File: src/rtl/df_mac_sequencer.sv
// df_mac_sequencer
// Time-multiplexed FIR tap scheduler. It keeps a TAPS-deep delay line of
// input samples and a coefficient register file. It runs one tap per clock
// through an external shared multiplier and accumulates the products. Each
// accepted sample produces one saturated 8-bit result.
//
// Ports:
//   clk, rst        clock, synchronous active-high reset
//   sample_in       unsigned input sample, qualified by sample_valid
//   sample_ready    high while idle; a sample is taken on valid && ready
//   cfg_we/addr/coef coefficient write port (accepted only while idle)
//   cfg_err         one-cycle pulse after a write that arrived while busy
//   mul_coef/data   operands to the external multiplier
//   mul_prod        combinational product returned by the multiplier
//   y_out/y_valid/y_sat  filter result, new-result pulse, saturation flag
//
// state | meaning
// IDLE  | waiting for a sample, coefficient writes allowed
// MAC   | one tap per cycle, idx selects tap/coef, acc sums mul_prod
// DONE  | saturate acc into y_out, pulse y_valid, return to IDLE
module df_mac_sequencer #(
    parameter int TAPS  = 4,
    parameter int IDX_W = 2
) (
    input  logic             clk,
    input  logic             rst,
    input  logic [7:0]       sample_in,
    input  logic             sample_valid,
    output logic             sample_ready,
    input  logic             cfg_we,
    input  logic [IDX_W-1:0] cfg_addr,
    input  logic [4:0]       cfg_coef,
    output logic             cfg_err,
    output logic [4:0]       mul_coef,
    output logic [7:0]       mul_data,
    input  logic [7:0]       mul_prod,
    output logic [7:0]       y_out,
    output logic             y_valid,
    output logic             y_sat
);

    localparam int ACC_W = 8 + IDX_W;

    typedef enum logic [1:0] {
        ST_IDLE = 2'd0,
        ST_MAC  = 2'd1,
        ST_DONE = 2'd2
    } state_t;

    state_t             state_q, state_d;
    logic [IDX_W-1:0]   idx_q, idx_d;
    logic [ACC_W-1:0]   acc_q, acc_d;
    logic [7:0]         tap_q  [TAPS];
    logic [7:0]         tap_d  [TAPS];
    logic [4:0]         coef_q [TAPS];
    logic [4:0]         coef_d [TAPS];
    logic [7:0]         y_out_q, y_out_d;
    logic               y_valid_q, y_valid_d;
    logic               y_sat_q, y_sat_d;
    logic               cfg_err_q, cfg_err_d;

    // Operand mux; the loop compare keeps out-of-range indices harmless
    // when TAPS is not a power of two.
    always_comb begin
        mul_coef = 5'd0;
        mul_data = 8'd0;
        if (state_q == ST_MAC) begin
            for (int k = 0; k < TAPS; k++) begin
                if (idx_q == IDX_W'(k)) begin
                    mul_coef = coef_q[k];
                    mul_data = tap_q[k];
                end
            end
        end
    end

    always_comb begin
        state_d   = state_q;
        idx_d     = idx_q;
        acc_d     = acc_q;
        tap_d     = tap_q;
        coef_d    = coef_q;
        y_out_d   = y_out_q;
        y_valid_d = 1'b0;
        y_sat_d   = y_sat_q;
        cfg_err_d = 1'b0;

        // Writes land in the same edge as a sample capture, so the pass that
        // starts on that edge already reads the new coefficient.
        if (cfg_we) begin
            if (state_q == ST_IDLE) begin
                for (int k = 0; k < TAPS; k++) begin
                    if (cfg_addr == IDX_W'(k)) begin
                        coef_d[k] = cfg_coef;
                    end
                end
            end else begin
                cfg_err_d = 1'b1;
            end
        end

        case (state_q)
            ST_IDLE: begin
                if (sample_valid) begin
                    for (int k = TAPS - 1; k > 0; k--) begin
                        tap_d[k] = tap_q[k-1];
                    end
                    tap_d[0] = sample_in;
                    acc_d    = '0;
                    idx_d    = '0;
                    state_d  = ST_MAC;
                end
            end
            ST_MAC: begin
                acc_d = acc_q + {{IDX_W{1'b0}}, mul_prod};
                if (idx_q == IDX_W'(TAPS - 1)) begin
                    state_d = ST_DONE;
                end else begin
                    idx_d = idx_q + 1'b1;
                end
            end
            ST_DONE: begin
                y_sat_d   = (acc_q > ACC_W'(255));
                y_out_d   = (acc_q > ACC_W'(255)) ? 8'hFF : acc_q[7:0];
                y_valid_d = 1'b1;
                state_d   = ST_IDLE;
            end
            default: begin
                state_d = ST_IDLE;
            end
        endcase
    end

    always_ff @(posedge clk) begin
        if (rst) begin
            state_q   <= ST_IDLE;
            idx_q     <= '0;
            acc_q     <= '0;
            y_out_q   <= 8'd0;
            y_valid_q <= 1'b0;
            y_sat_q   <= 1'b0;
            cfg_err_q <= 1'b0;
            for (int k = 0; k < TAPS; k++) begin
                tap_q[k]  <= 8'd0;
                coef_q[k] <= 5'd0;
            end
        end else begin
            state_q   <= state_d;
            idx_q     <= idx_d;
            acc_q     <= acc_d;
            y_out_q   <= y_out_d;
            y_valid_q <= y_valid_d;
            y_sat_q   <= y_sat_d;
            cfg_err_q <= cfg_err_d;
            for (int k = 0; k < TAPS; k++) begin
                tap_q[k]  <= tap_d[k];
                coef_q[k] <= coef_d[k];
            end
        end
    end

    assign sample_ready = (state_q == ST_IDLE);
    assign y_out        = y_out_q;
    assign y_valid      = y_valid_q;
    assign y_sat        = y_sat_q;
    assign cfg_err      = cfg_err_q;

endmodule

File: config.mk
export PLATFORM = ihp-sg13g2
export DESIGN_NAME = df_mac_sequencer
export DESIGN_NICKNAME = d
export VERILOG_FILES = /design/src/rtl/df_mac_sequencer.sv
export SDC_FILE = /design/constraint.sdc
export NUM_CORES = 1
export LEC_CHECK = 0
export BUFFER_PORTS_ARGS = -buffer_cell sg13g2_buf_2
export CAP_MARGIN = 10
export CORE_MARGIN = 20
export CORE_UTILIZATION = 30
export CTS_BUF_LIST = sg13g2_buf_2 sg13g2_buf_4 sg13g2_buf_8
export CTS_CLUSTER_SIZE = 4
export DETAILED_ROUTE_END_ITERATION = 10
export SLEW_MARGIN = 20
export SYNTH_ARGS = -nofsm -noshare
export SYNTH_HDL_FRONTEND = slang
export SYNTH_SLANG_ARGS = --single-unit
File: constraint.sdc
create_clock -name clk -period 2 [get_ports clk]
set_input_delay 0.1 -clock clk [delete_from_list [all_inputs] [get_ports clk]]
set_output_delay 0.1 -clock clk [all_outputs]
set_load 0.1 [all_outputs]
Word level (Yosys, flattened, before mapping):

Cells that the tools add are included.

* add/sub/neg operators: 2
* multiply operators: 0
* div/mod/pow operators: 0
* magnitude comparators: 1
* equal/unequal tests: 11
* shift operators: 0
* mux-type cells: 21
* bitwise logic cells: 1
* reductions and logical operators: 13

Operator list (number)
* 8-bit 2-to-1 mux: 6
* 5-bit 2-to-1 mux: 5
* 10-bit case mux with 2 select lines: 1
* 3-bit AND reduction: 5
* 10-bit by 8-bit adder with 10-bit output: 1
* 2-bit == test (second input constant): 5
* 10-bit by 8-bit > comparator with 1-bit output (second input constant): 1
* 10-bit 2-to-1 mux: 1
* 2-bit 2-to-1 mux: 4
* 2-bit case mux with 2 select lines: 2
* 2-bit by 1-bit == test with 1-bit output (second input constant): 3
* 2-bit zero test: 3
* 2-bit AND reduction: 3
* 2-bit != test (second input constant): 2
* 2-bit by 1-bit adder with 2-bit output (second input constant): 1
* 1-bit 2-to-1 mux: 2
* 2-bit by 1-bit != test with 1-bit output (second input constant): 1
* 2-bit nonzero test: 1
* 2-bit OR reduction: 1
* 1-bit NOT: 1

* flip-flop bits (word level): 77
* bits in latches: 0
* RAM bits: 0
* bits in read-only memories: 0
* bits of input ports: 27
* logic and storage cells: 64
* memories: 0

Depth between registers and ports, before layout:

Gate-level depths: netlist of the first run.

* word-level depth: 6
* mapped depth: 8
* depth with buffers taken out: 7

Worst setup path after synthesis of the first run:

Ideal clock, no wire load.

* kind: register -> register
* start: reg state_q[0]
* end: reg tap_q[22] in the netlist's numbering
* arrival: 1242 ps
* required time: 1874 ps
* setup slack: 631 ps
* cell stages (with the launch flop): 8
* path buffers: 3
* cell sequence: dfrbpq_1 > buf_1 > nor2_2 > and2_1 > buf_1 > buf_1 > nand2_1 > a21oi_1

* longest elaborated chain between the ends: 2

Ends and longest elaborated chain
* start: declaration: line 50 `state_t state_q, state_d;`
* start signal: assignment: line 148 `state_q <= state_d;`
* 2-bit zero test
* named net sample_ready: line 29 `output logic sample_ready,`
* 2-bit AND reduction (no source line)
* end signal: indexed assignment: line 156 `tap_q[k] <= tap_d[k];`
* end: declaration: line 53 `logic [7:0] tap_q [TAPS];`

The timed path passes the listed nets, and every way through them passes these cells.
A chain may end at the register's enable or synchronous reset.

Worst setup path after layout of the first run:

* start: reg state_q[0]
* end: out mul_data[6]

* longest elaborated chain between the ends: 2

Ends and longest elaborated chain
* 2-bit by 1-bit == test with 1-bit output: line 67 `if (state_q == ST_MAC) begin`
* 8-bit 2-to-1 mux: line 67
* end: declaration: line 35 `output logic [7:0] mul_data,`

No other way between the ends.

==> run metrics, run 1 <==
CP Data Required Time 1900 ps; VDD IR max 5510 µV; Core Area 23700 µm²; Metal4 wire length 194 µm; post-DP HPWL around 11000 µm; first-pass GRT wire length 22000 µm; worst hold slack 46.9 ps; Seq cells post-synth 77; simple-gate area share of the yosys netlist 21.0%; antenna cells 0; detailed-route via count about 3300; post-synthesis mux area share 9.68%; CTS Buffer Depth 2; fin. max-slew vios 0; number of global-route vias before repair about 3400; # Post-CTS Setup Buffers 0; R2R Setup Slk 610 ps; Area contributors post-synth dfrbpq_1 51%, nand2_1 9.3%, a21oi_1 8.0%; routed length on Metal2 7530 µm; vias per cell 5.59; I/O pin count 52; Seq/Total Area, Yosys 51.2%; H-tree lvl count 4; initial antenna violation count 0; final worst slack 436 ps; Die Ht 197 µm; cts-stage hold buffer count 0; LEAKAGE 963 nW; Die Wd a little under 200 µm; Crit path arrival time roughly 1500 ps; most common cell in the netlist nand2_1; fin crit share between 70% and 80%; total track usage 4.93%; router iterations before antenna repair 4; synth cell count leaders 94 x nand2_1, 77 x dfrbpq_1, 65 x a21oi_1; Internal Power 2.93 mW; FF-to-FF End acc_q[7]; main combinational cell family by area after synthesis simple AND/OR/NAND/NOR gates; xor/xnor cell area share of the yosys netlist 0.591%; Nets ~610; Avg Inst Size Synth roughly 17 µm²; Gate power share 9.5%; post-route ant nets 0; crit end category output port; switch share about 18%; Hold Crit Class in -> reg; critical path launch point type flip-flop; mapped cell area 7360 µm²; Root Buffer buf_8; sequential share of power 61.9%; Port-buffer cells 51; Iter 0 DRT Violations roughly 150; Fillers 1519; WL Metal3 6120 µm; fmax 639 MHz; Slew @ Worst Pin 440 ps; GRT overflow 0; FP Rows 40; WS Path Type reg -> out; dominant synthesized flop cell dfrbpq_1; post_cts resized 0; RSZ-0062 raised after global routing no; largest net degree at the start of global routing 17; layout cell share with drive strength beyond 1 between 10% and 20%; setup TNS 0 ps; dpl ws 629 ps; CP Launch Point state_q[0]; Tot Pwr 3.58 mW; Worst-Skew Late Latency 230 ps; status finished, violations left; clock share of power 28.7%; Hold Startpoint sample_in[0]; footprint of the multi-input gates 3250 µm²; Synth cell types 33; routed wire length 13800 µm; P&R area growth vs syn 19.1%; post-synthesis compound-gate area fraction 12.9%; Sequential Area ~3800 µm²; Cells after Synth 441; Final Hold Viols 0; PD cells 408 nW/µm²; Setup crit end mul_data[6]; CTS tree built; area of the die roughly 39000 µm²; number of synthesis warnings 1; max-fanout violation count 1; clk_skew roughly 6.9 ps; share of the synthesized area in the top cell type 51.2%; cts bufs inserted 17; Starting Density slightly above 30%; tap cells 0; Psw 647 µW; CP max FO 8; setup violators final 0; Max-cap violations 0; post-layout min period 1560 ps; post-synth top area cell dfrbpq_1; RePlAce Congestion 0.499; Routed WL per cell around 24 µm; DRC violations left 0; Worst Reg2Reg Path Length in Cells 7; failing checks fanout limit; r2r startpoint acc_q[1]; clock sinks 77; normalized max-slew margin ~82%; Reg clk slew, reported paths 30 ps
routing by layer:
layer	part of all wire, %	global-route usage, %	up-vias
Metal4	1.4	0.126	0
Metal2	54	12.0	1462
Metal1	-	-	1784
Metal3	44	8.07	32
Metal5	0	0	-
sequential cells by signal, summed over array words and instances, names as in the netlist:
name,cells
y_out,8
y_sat,1
tap_q,32
state_q,2
y_valid,1
acc_q,10
idx_q,2
coef_q,20
cfg_err,1
worst min path at each step:
stage	to	slack [ps]	depth (start not counted)
4_1_cts	tap_q[25]	30	3
5_1_grt	tap_q[31]	30	3
3_5_place_dp	tap_q[25]	280	3
2_1_floorplan	cfg_err	190	2
6_report	tap_q[24]	50	3
3_3_place_gp	tap_q[25]	280	3
power groups by stage:
stage          Combinational (mW)  Clock (mW)  Sequential, mW
6_report                    0.339        1.03            2.22
5_1_grt                     0.375        1.12            2.22
4_1_cts                     0.339        1.06            2.22
3_5_place_dp                0.337           0            2.24
3_3_place_gp                0.332           0            2.23
2_1_floorplan               0.261           0            2.22
cells by family after synthesis:
group                     after synthesis
AOI/OAI and AO/OA                      98
xor gates and xnor gates                3
buffers and inverters                  49
DFF                                    77
muxes                                  25
other                                   1
and+or+nand+nor                       188
metrics by stage:
stage	std cells	area (µm²)	utilization [%]
finish	586	8770	37.1
global placement	566	8360	35.3
global route	586	8770	37.1
floorplan	517	7920	-
CTS	586	8770	37.1
detailed placement	566	8360	35.3
critical path, cell delays in order, from the launching register on:
cell      delay, ps
dfrbpq_1        270
nor2b_1         250
buf_1           210
buf_1           190
and2_1          120
buf_2           210
placed cells by master, fill, tap and decap left out, types with 2 or more instances in the layout:
cell	Yosys	final
buf_2	1	52
nand3_1	9	9
a21oi_1	65	65
and3_1	2	2
nor2b_1	3	3
and2_1	25	25
mux4_1	13	13
dfrbpq_1	77	77
nand2b_1	10	10
or3_1	2	2
buf_8	0	17
nand4_1	6	6
nor3_1	5	5
buf_1	31	30
nand2_1	94	94
a21o_1	10	10
mux2_1	12	12
tiehi	1	77
nor2_1	24	24
xor2_1	2	2
a22oi_1	10	10
o21ai_1	12	12
inv_1	16	19
final cells by class:
| type | count | share of cell area, % |
|---|---|---|
| Clock buffer | 17 | 4.57 |
| Clock inverter | 3 | 0.186 |
| Inverter | 16 | 0.993 |
| Multi-Input combinational cell | 314 | 37.0 |
| Sequential cell | 77 | 43.0 |
| Tie cell | 77 | 6.37 |
| Timing Repair Buffer | 82 | 7.86 |
Note: power is estimated with default switching activity, not from simulation.
==> run 2, diff against run 1 <==
Clock period 2 ns to 1.59 ns, I/O delays scaled along.
==> run 2 against run 1 <==
The flow still finishes with violations (fanout limit). Count of clock-buffer cells in the layout is the same. Non-clock buffer count increased by 11. Sequential cell count stayed put. Wire length is 0.85% higher. Global-route usage rose by 0.060 points. Via count grew 0.52%. Clock skew increased by 10 ps. Sequential share of layout area decreased by 0.71 points. Critical path type unchanged. Largest power group unchanged.
==> run metrics, run 2 (synthesized netlist as in run 1, its figures left out) <==
initial antenna violation count 0 (unchanged); cts-stage hold buffer count 0 (unchanged); Worst-Skew Late Latency 240 ps (about the same); commonest non-fill, non-tap cell in the layout nand2_1; CTS Buffer Depth 2 (unchanged); Largest register FFs 32 (unchanged); footprint of the multi-input gates 3250 µm² (unchanged); setup violators final 0 (unchanged); GR peak layer Metal2; post-route ant nets 0 (unchanged); number of global-route vias before repair 3391 (-1.4%); routed wire length 14000 µm (+0.85%); max-fanout violation count 1 (unchanged); VDD IR max 6140 µV (+12%); layout cell share with drive strength beyond 1 12.7% (+0.10 points); # Post-CTS Setup Buffers 0 (unchanged); total track usage 4.99% (+0.060 points); tap cells 0 (unchanged); Starting Density 31.1% (unchanged); R2R Setup Slk 200 ps (-410 ps); clk_skew 17.3 ps (+10.4 ps); RePlAce Congestion 0.501 (+0.28%); PD cells 507 nW/µm² (+24%); Tot Pwr 4.52 mW (+26%); Die Ht 197 µm (unchanged); Fillers 1531 (+0.79%); Port-buffer cells 51 (unchanged); post-route insts no fill 597 (+1.9%); most frequent cells in the layout 94 x nand2_1, 77 x dfrbpq_1, 77 x tiehi; CP Data Required Time 1510 ps (-390 ps); WS Path Type reg -> out; vias per cell 5.52 (-1.3%); Core Area 23700 µm² (unchanged); normalized max-slew margin 86.5% (+4.0 points); Metal3 Usage GRT 8.14% (+0.071 points); largest net degree at the start of global routing 17 (unchanged); crit end category output port; WL Metal3 6120 µm (unchanged); post-layout min period 1470 ps; post_cts resized 0 (unchanged); placed cells 570 (+0.71%); detailed-route via count 3295 (+0.52%); Final Hold Viols 0 (unchanged); critical path launch point type flip-flop; Final Util 37.7% (+0.62 points); CP max FO 8 (unchanged); FP Rows 40 (unchanged); LEAKAGE 952 nW (-1.1%); Die Wd 197 µm (unchanged); Most flops, register tap_q; Max-cap violations 0 (unchanged); post-DP HPWL 10900 µm (+0.64%); Hold Crit Class in -> reg; DRC violations left 0 (unchanged); clock sinks 77 (unchanged); fin. max-slew vios 0 (unchanged); final worst slack 116 ps (-320 ps); GRT overflow 0 (unchanged); Iter 0 DRT Violations 195 (+32%); Metal4 wire length 192 µm (-1.0%); router iterations before antenna repair 4 (unchanged); RSZ-0062 raised after global routing no; final std cell area, no fill 8920 µm² (+1.7%); Metal2 track demand over resource 12.1% (+0.15 points); antenna cells 0 (unchanged); routed length on Metal2 7650 µm (+1.6%); dpl ws 201 ps (-429 ps); H-tree lvl count 4 (unchanged); Root Buffer buf_8; Crit path arrival time 1390 ps (-70 ps); status finished, violations left; I/O pin count 52 (unchanged); setup TNS 0 ps (unchanged); first-pass GRT wire length 22000 µm (-0.16%); Metal4 Use GR 0.160% (+0.034 points); Sequential Area 3770 µm² (unchanged); Regs by FF count tap_q x32, coef_q x20, acc_q x10; area of the die 38700 µm² (unchanged); worst hold slack 34.3 ps (-12.6 ps); failing checks fanout limit; Slew @ Worst Pin 339 ps (-101 ps); Routed WL per cell 23.4 µm (-1.0%); fmax ~680 MHz; cts bufs inserted 17 (unchanged); Area after DPL 8390 µm² (+0.39%); P&R area growth vs syn 21.1%; CTS tree built; fin crit share 92.7%; Nets 623 (+1.8%); Reg clk slew, reported paths 30 ps (about the same)
[run 2: final cells by class]
| cell class | instances | share of cell area [%] |
|---|---|---|
| repair buffers | 93 | 9.38 |
| tie cells | 77 | 6.26 |
| flip-flops and latches | 77 | 42.3 |
| multi-input cells | 314 | 36.4 |
| inverters | 16 | 0.976 |
| clock buffers | 17 | 4.49 |
| clock inverters | 3 | 0.183 |
[run 2: routing by layer]
metal,part of all wire [%],up-vias
Metal2,55,1448
Metal4,1.4,0
Metal5,0,-
Metal3,44,37
Metal1,-,1810
[run 2: worst paths after layout]
path / from / to / cells past startpoint
max: state_q[0] / mul_data[4] / 5
min: sample_in[4] / tap_q[28] / 3
max reg2reg: acc_q[1] / acc_q[7] / 7
min reg2reg: tap_q[13] / tap_q[5] / 2
[run 2: power breakdown]
part           switching (mW)  internal [mW]
registers              0.0520           2.73
logic                   0.257          0.183
clock network           0.510          0.782
total                   0.819           3.70
[run 2: worst max-delay path, cell delays in order (launching register included)]
cell      delay (ps)
dfrbpq_1         270
nor2b_1          220
buf_1            180
buf_2            180
and2_1           110
buf_2            210
==> run 3, diff against run 2 <==
Settings changed: ABC_AREA set to 1.
==> run 3 against run 2 <==
Setup slack better by 27 ps. Critical endpoint is now acc_q[9]. Final cell count stayed put. The flow still finishes with violations (fanout limit). Sequential share of layout area is 2.8 points higher. Sequential cell count stayed put. Utilization hardly changed. Critical path type is now reg -> reg. Count of clock-buffer cells in the layout stayed put. Combinational power is 12% lower. Clock power hardly changed. Area after synthesis is 7.6% lower. Critical path depth is 12 higher.
==> run metrics, run 3 <==
Worst-Skew Late Latency 230 ps (about the same); post-DP HPWL 10200 µm (-6.8%); CP max FO 3 (-5); most common cell in the netlist o21ai_1; Seq cells post-synth 77 (unchanged); share of the synthesized area in the top cell type 55.4% (+4.2 points); mapped cell area 6810 µm² (-7.6%); post-synth top area cell dfrbpq_1; initial antenna violation count 0 (unchanged); DRC violations left 0 (unchanged); total track usage 4.98% (-0.011 points); Max-cap violations 0 (unchanged); Tot Pwr 4.47 mW (-1.2%); Hold Crit Class in -> reg; largest net degree at the start of global routing 17 (unchanged); cts bufs inserted 17 (unchanged); LEAKAGE 890 nW (-6.5%); Worst Reg2Reg Path Length in Cells 17 (+10); post_cts resized 0 (unchanged); PD cells 534 nW/µm² (+5.4%); CTS tree built; worst hold slack 17.6 ps (-16.7 ps); Die Ht 191 µm (-3.1%); CP Launch Point acc_q[0]; Psw 815 µW (-0.50%); placed cells 577 (+1.2%); Synth cell types 19 (-42%); routed wire length 12800 µm (-8.4%); H-tree lvl count 4 (unchanged); Internal Power 3.65 mW (-1.3%); Core Area 22100 µm² (-6.4%); router iterations before antenna repair 4 (unchanged); Port-buffer cells 51 (unchanged); Regs by FF count tap_q x32, coef_q x20, acc_q x10; r2r startpoint acc_q[0]; fin crit share 91.0% (-1.7 points); Slew @ Worst Pin 375 ps (+35.6 ps); RSZ-0062 raised after global routing no; clock sinks 77 (unchanged); Crit path arrival time 1550 ps (+160 ps); normalized max-slew margin 85.1% (-1.4 points); synth cell count leaders 82 x o21ai_1, 80 x a21oi_1, 77 x dfrbpq_1; Cells after Synth 437 (-0.91%); clock share of power 28.7% (about the same); crit end category flip-flop; fin. max-slew vios 0 (unchanged); setup violators final 0 (unchanged); Die Wd 191 µm (-3.1%); status finished, violations left; Nets 623 (unchanged); most frequent cells in the layout 82 x o21ai_1, 80 x a21oi_1, 77 x dfrbpq_1, 77 x tiehi, 55 x inv_1; routed length on Metal2 6720 µm (-12%); detailed-route via count 3170 (-3.8%); setup TNS 0 ps (unchanged); max-fanout violation count 1 (unchanged); post-route insts no fill 597 (unchanged); antenna cells 0 (unchanged); Seq/Total Area, Yosys 55.4% (+4.2 points); Avg Inst Size Synth 15.6 µm² (-6.7%); FP Rows 39 (-2.5%); Largest register FFs 32 (unchanged); first-pass GRT wire length 20600 µm (-6.6%); post-layout min period 1450 ps (-27.1 ps); post-route ant nets 0 (unchanged); WS Path Type reg -> reg; Starting Density 30.7% (-0.39 points); uppermost layer routed Metal4; CTS Buffer Depth 2 (unchanged); VDD IR max 3970 µV (-35%); Root Buffer buf_8; Routed WL per cell 21.4 µm (-8.4%); R2R Setup Slk 140 ps (-60 ps); FF-to-FF End acc_q[9]; I/O pin count 52 (unchanged); Metal4 wire length 179 µm (-6.8%); WL Metal3 5880 µm (-3.8%); Gate power share 8.7% (-1.0 points); failing checks fanout limit; dominant synthesized flop cell dfrbpq_1; number of global-route vias before repair 3404 (+0.38%); cts-stage hold buffer count 0 (unchanged); tap cells 0 (unchanged); sequential share of power 62.6% (+0.9 points); Area contributors post-synth dfrbpq_1 55%, o21ai_1 11%, a21oi_1 11%; RePlAce Congestion 0.506 (+1.0%); vias per cell 5.31 (-3.8%); area of the die 36300 µm² (-6.0%); clk_skew 3.51 ps (-13.8 ps); CP Data Required Time 1700 ps (+190 ps); Final Hold Viols 0 (unchanged); critical path launch point type flip-flop; Setup crit end acc_q[9]; Iter 0 DRT Violations 117 (-40%); number of synthesis warnings 1 (unchanged); # Post-CTS Setup Buffers 0 (unchanged); layout cell share with drive strength beyond 1 14.7% (+2.0 points); GRT overflow 0 (unchanged); P&R area growth vs syn 22.8%; fmax 691 MHz (+1.9%); Most flops, register tap_q; switch share 18.2% (+0.13 points); commonest non-fill, non-tap cell in the layout o21ai_1; Reg clk slew, reported paths 30 ps (about the same)
## run 3: cell types whose count changed after synthesis, moves of 10 or more
cell | previous run | this run
o21ai_1 | 12 | 82
nand2_1 | 94 | 47
a21o_1 | 10 | 0
mux2_1 | 12 | 0
nand2_2 | 1 | 12
mux4_1 | 13 | 0
a221oi_1 | 1 | 13
inv_1 | 16 | 52
a22oi_1 | 10 | 0
and2_1 | 25 | 0
a21oi_1 | 65 | 80
## run 3: power by group through the flow
stage	Sequential, mW	Combinational (mW)	Clock (mW)
6_report	2.79	0.389	1.28
4_1_cts	2.79	0.387	1.31
5_1_grt	2.80	0.439	1.38
3_5_place_dp	2.82	0.386	0
2_1_floorplan	2.81	0.267	0
3_3_place_gp	2.81	0.377	0
## run 3: per-layer routing
layer	global-route usage [%]	up-vias
Metal1	-	1778
Metal5	0	-
Metal3	8.35	35
Metal2	11.9	1357
Metal4	0.0371	0
## run 3: stage by stage
stage	setup WS [ps]	util [%]	area, µm²
finish	143	37.7	8360
floorplan	179	-	7360
global route	8.63	37.7	8360
detailed placement	164	35.8	7930
global placement	264	35.8	7930
CTS	108	37.7	8350
## run 3: cell families (layout without fill, tap and decap cells)
family / after synthesis / after routing / synth area share (%)
AND/OR/NAND/NOR: 99 / 99 / 11.8
XOR/XNOR: 6 / 6 / 1.28
AO/OA/AOI/OAI: 175 / 175 / 24.4
other: 1 / 77 / 0.107
flip-flops: 77 / 77 / 55.4
buffers and inverters: 79 / 163 / 7.04
## run 3: worst max-delay path, stage by stage, from the launching register on
cell and delay, ps:
dfrbpq_1 200, nand2_2 80, o21ai_1 170, nand2_1 90, nand2_2 60, nand2_2 50, nand2_2 50, nand2_2 50
nand2_2 50, nand2_2 50, nand2_2 50, nand2_2 50, nand2_2 50, nand2_2 60, nand2_2 50, nand3_1 70
nand2_1 50, nor2b_2 90
## run 3: worst min path at each step
stage,start,endpoint,depth (start not counted)
CTS,rst,acc_q[0],2
detailed placement,rst,acc_q[0],2
global route,rst,acc_q[0],2
finish,rst,acc_q[0],2
global placement,rst,acc_q[0],2
floorplan,cfg_we,cfg_err,2
## run 3: final cells by class
| type | instances | area (µm²) |
|---|---|---|
| clock buffer | 17 | 401 |
| clock inverter | 3 | 16.3 |
| fill | 1452 | 13800 |
| inverter | 52 | 283 |
| multi-input combinational | 280 | 2550 |
| sequential | 77 | 3770 |
| tie | 77 | 559 |
| timing repair buffer | 91 | 777 |
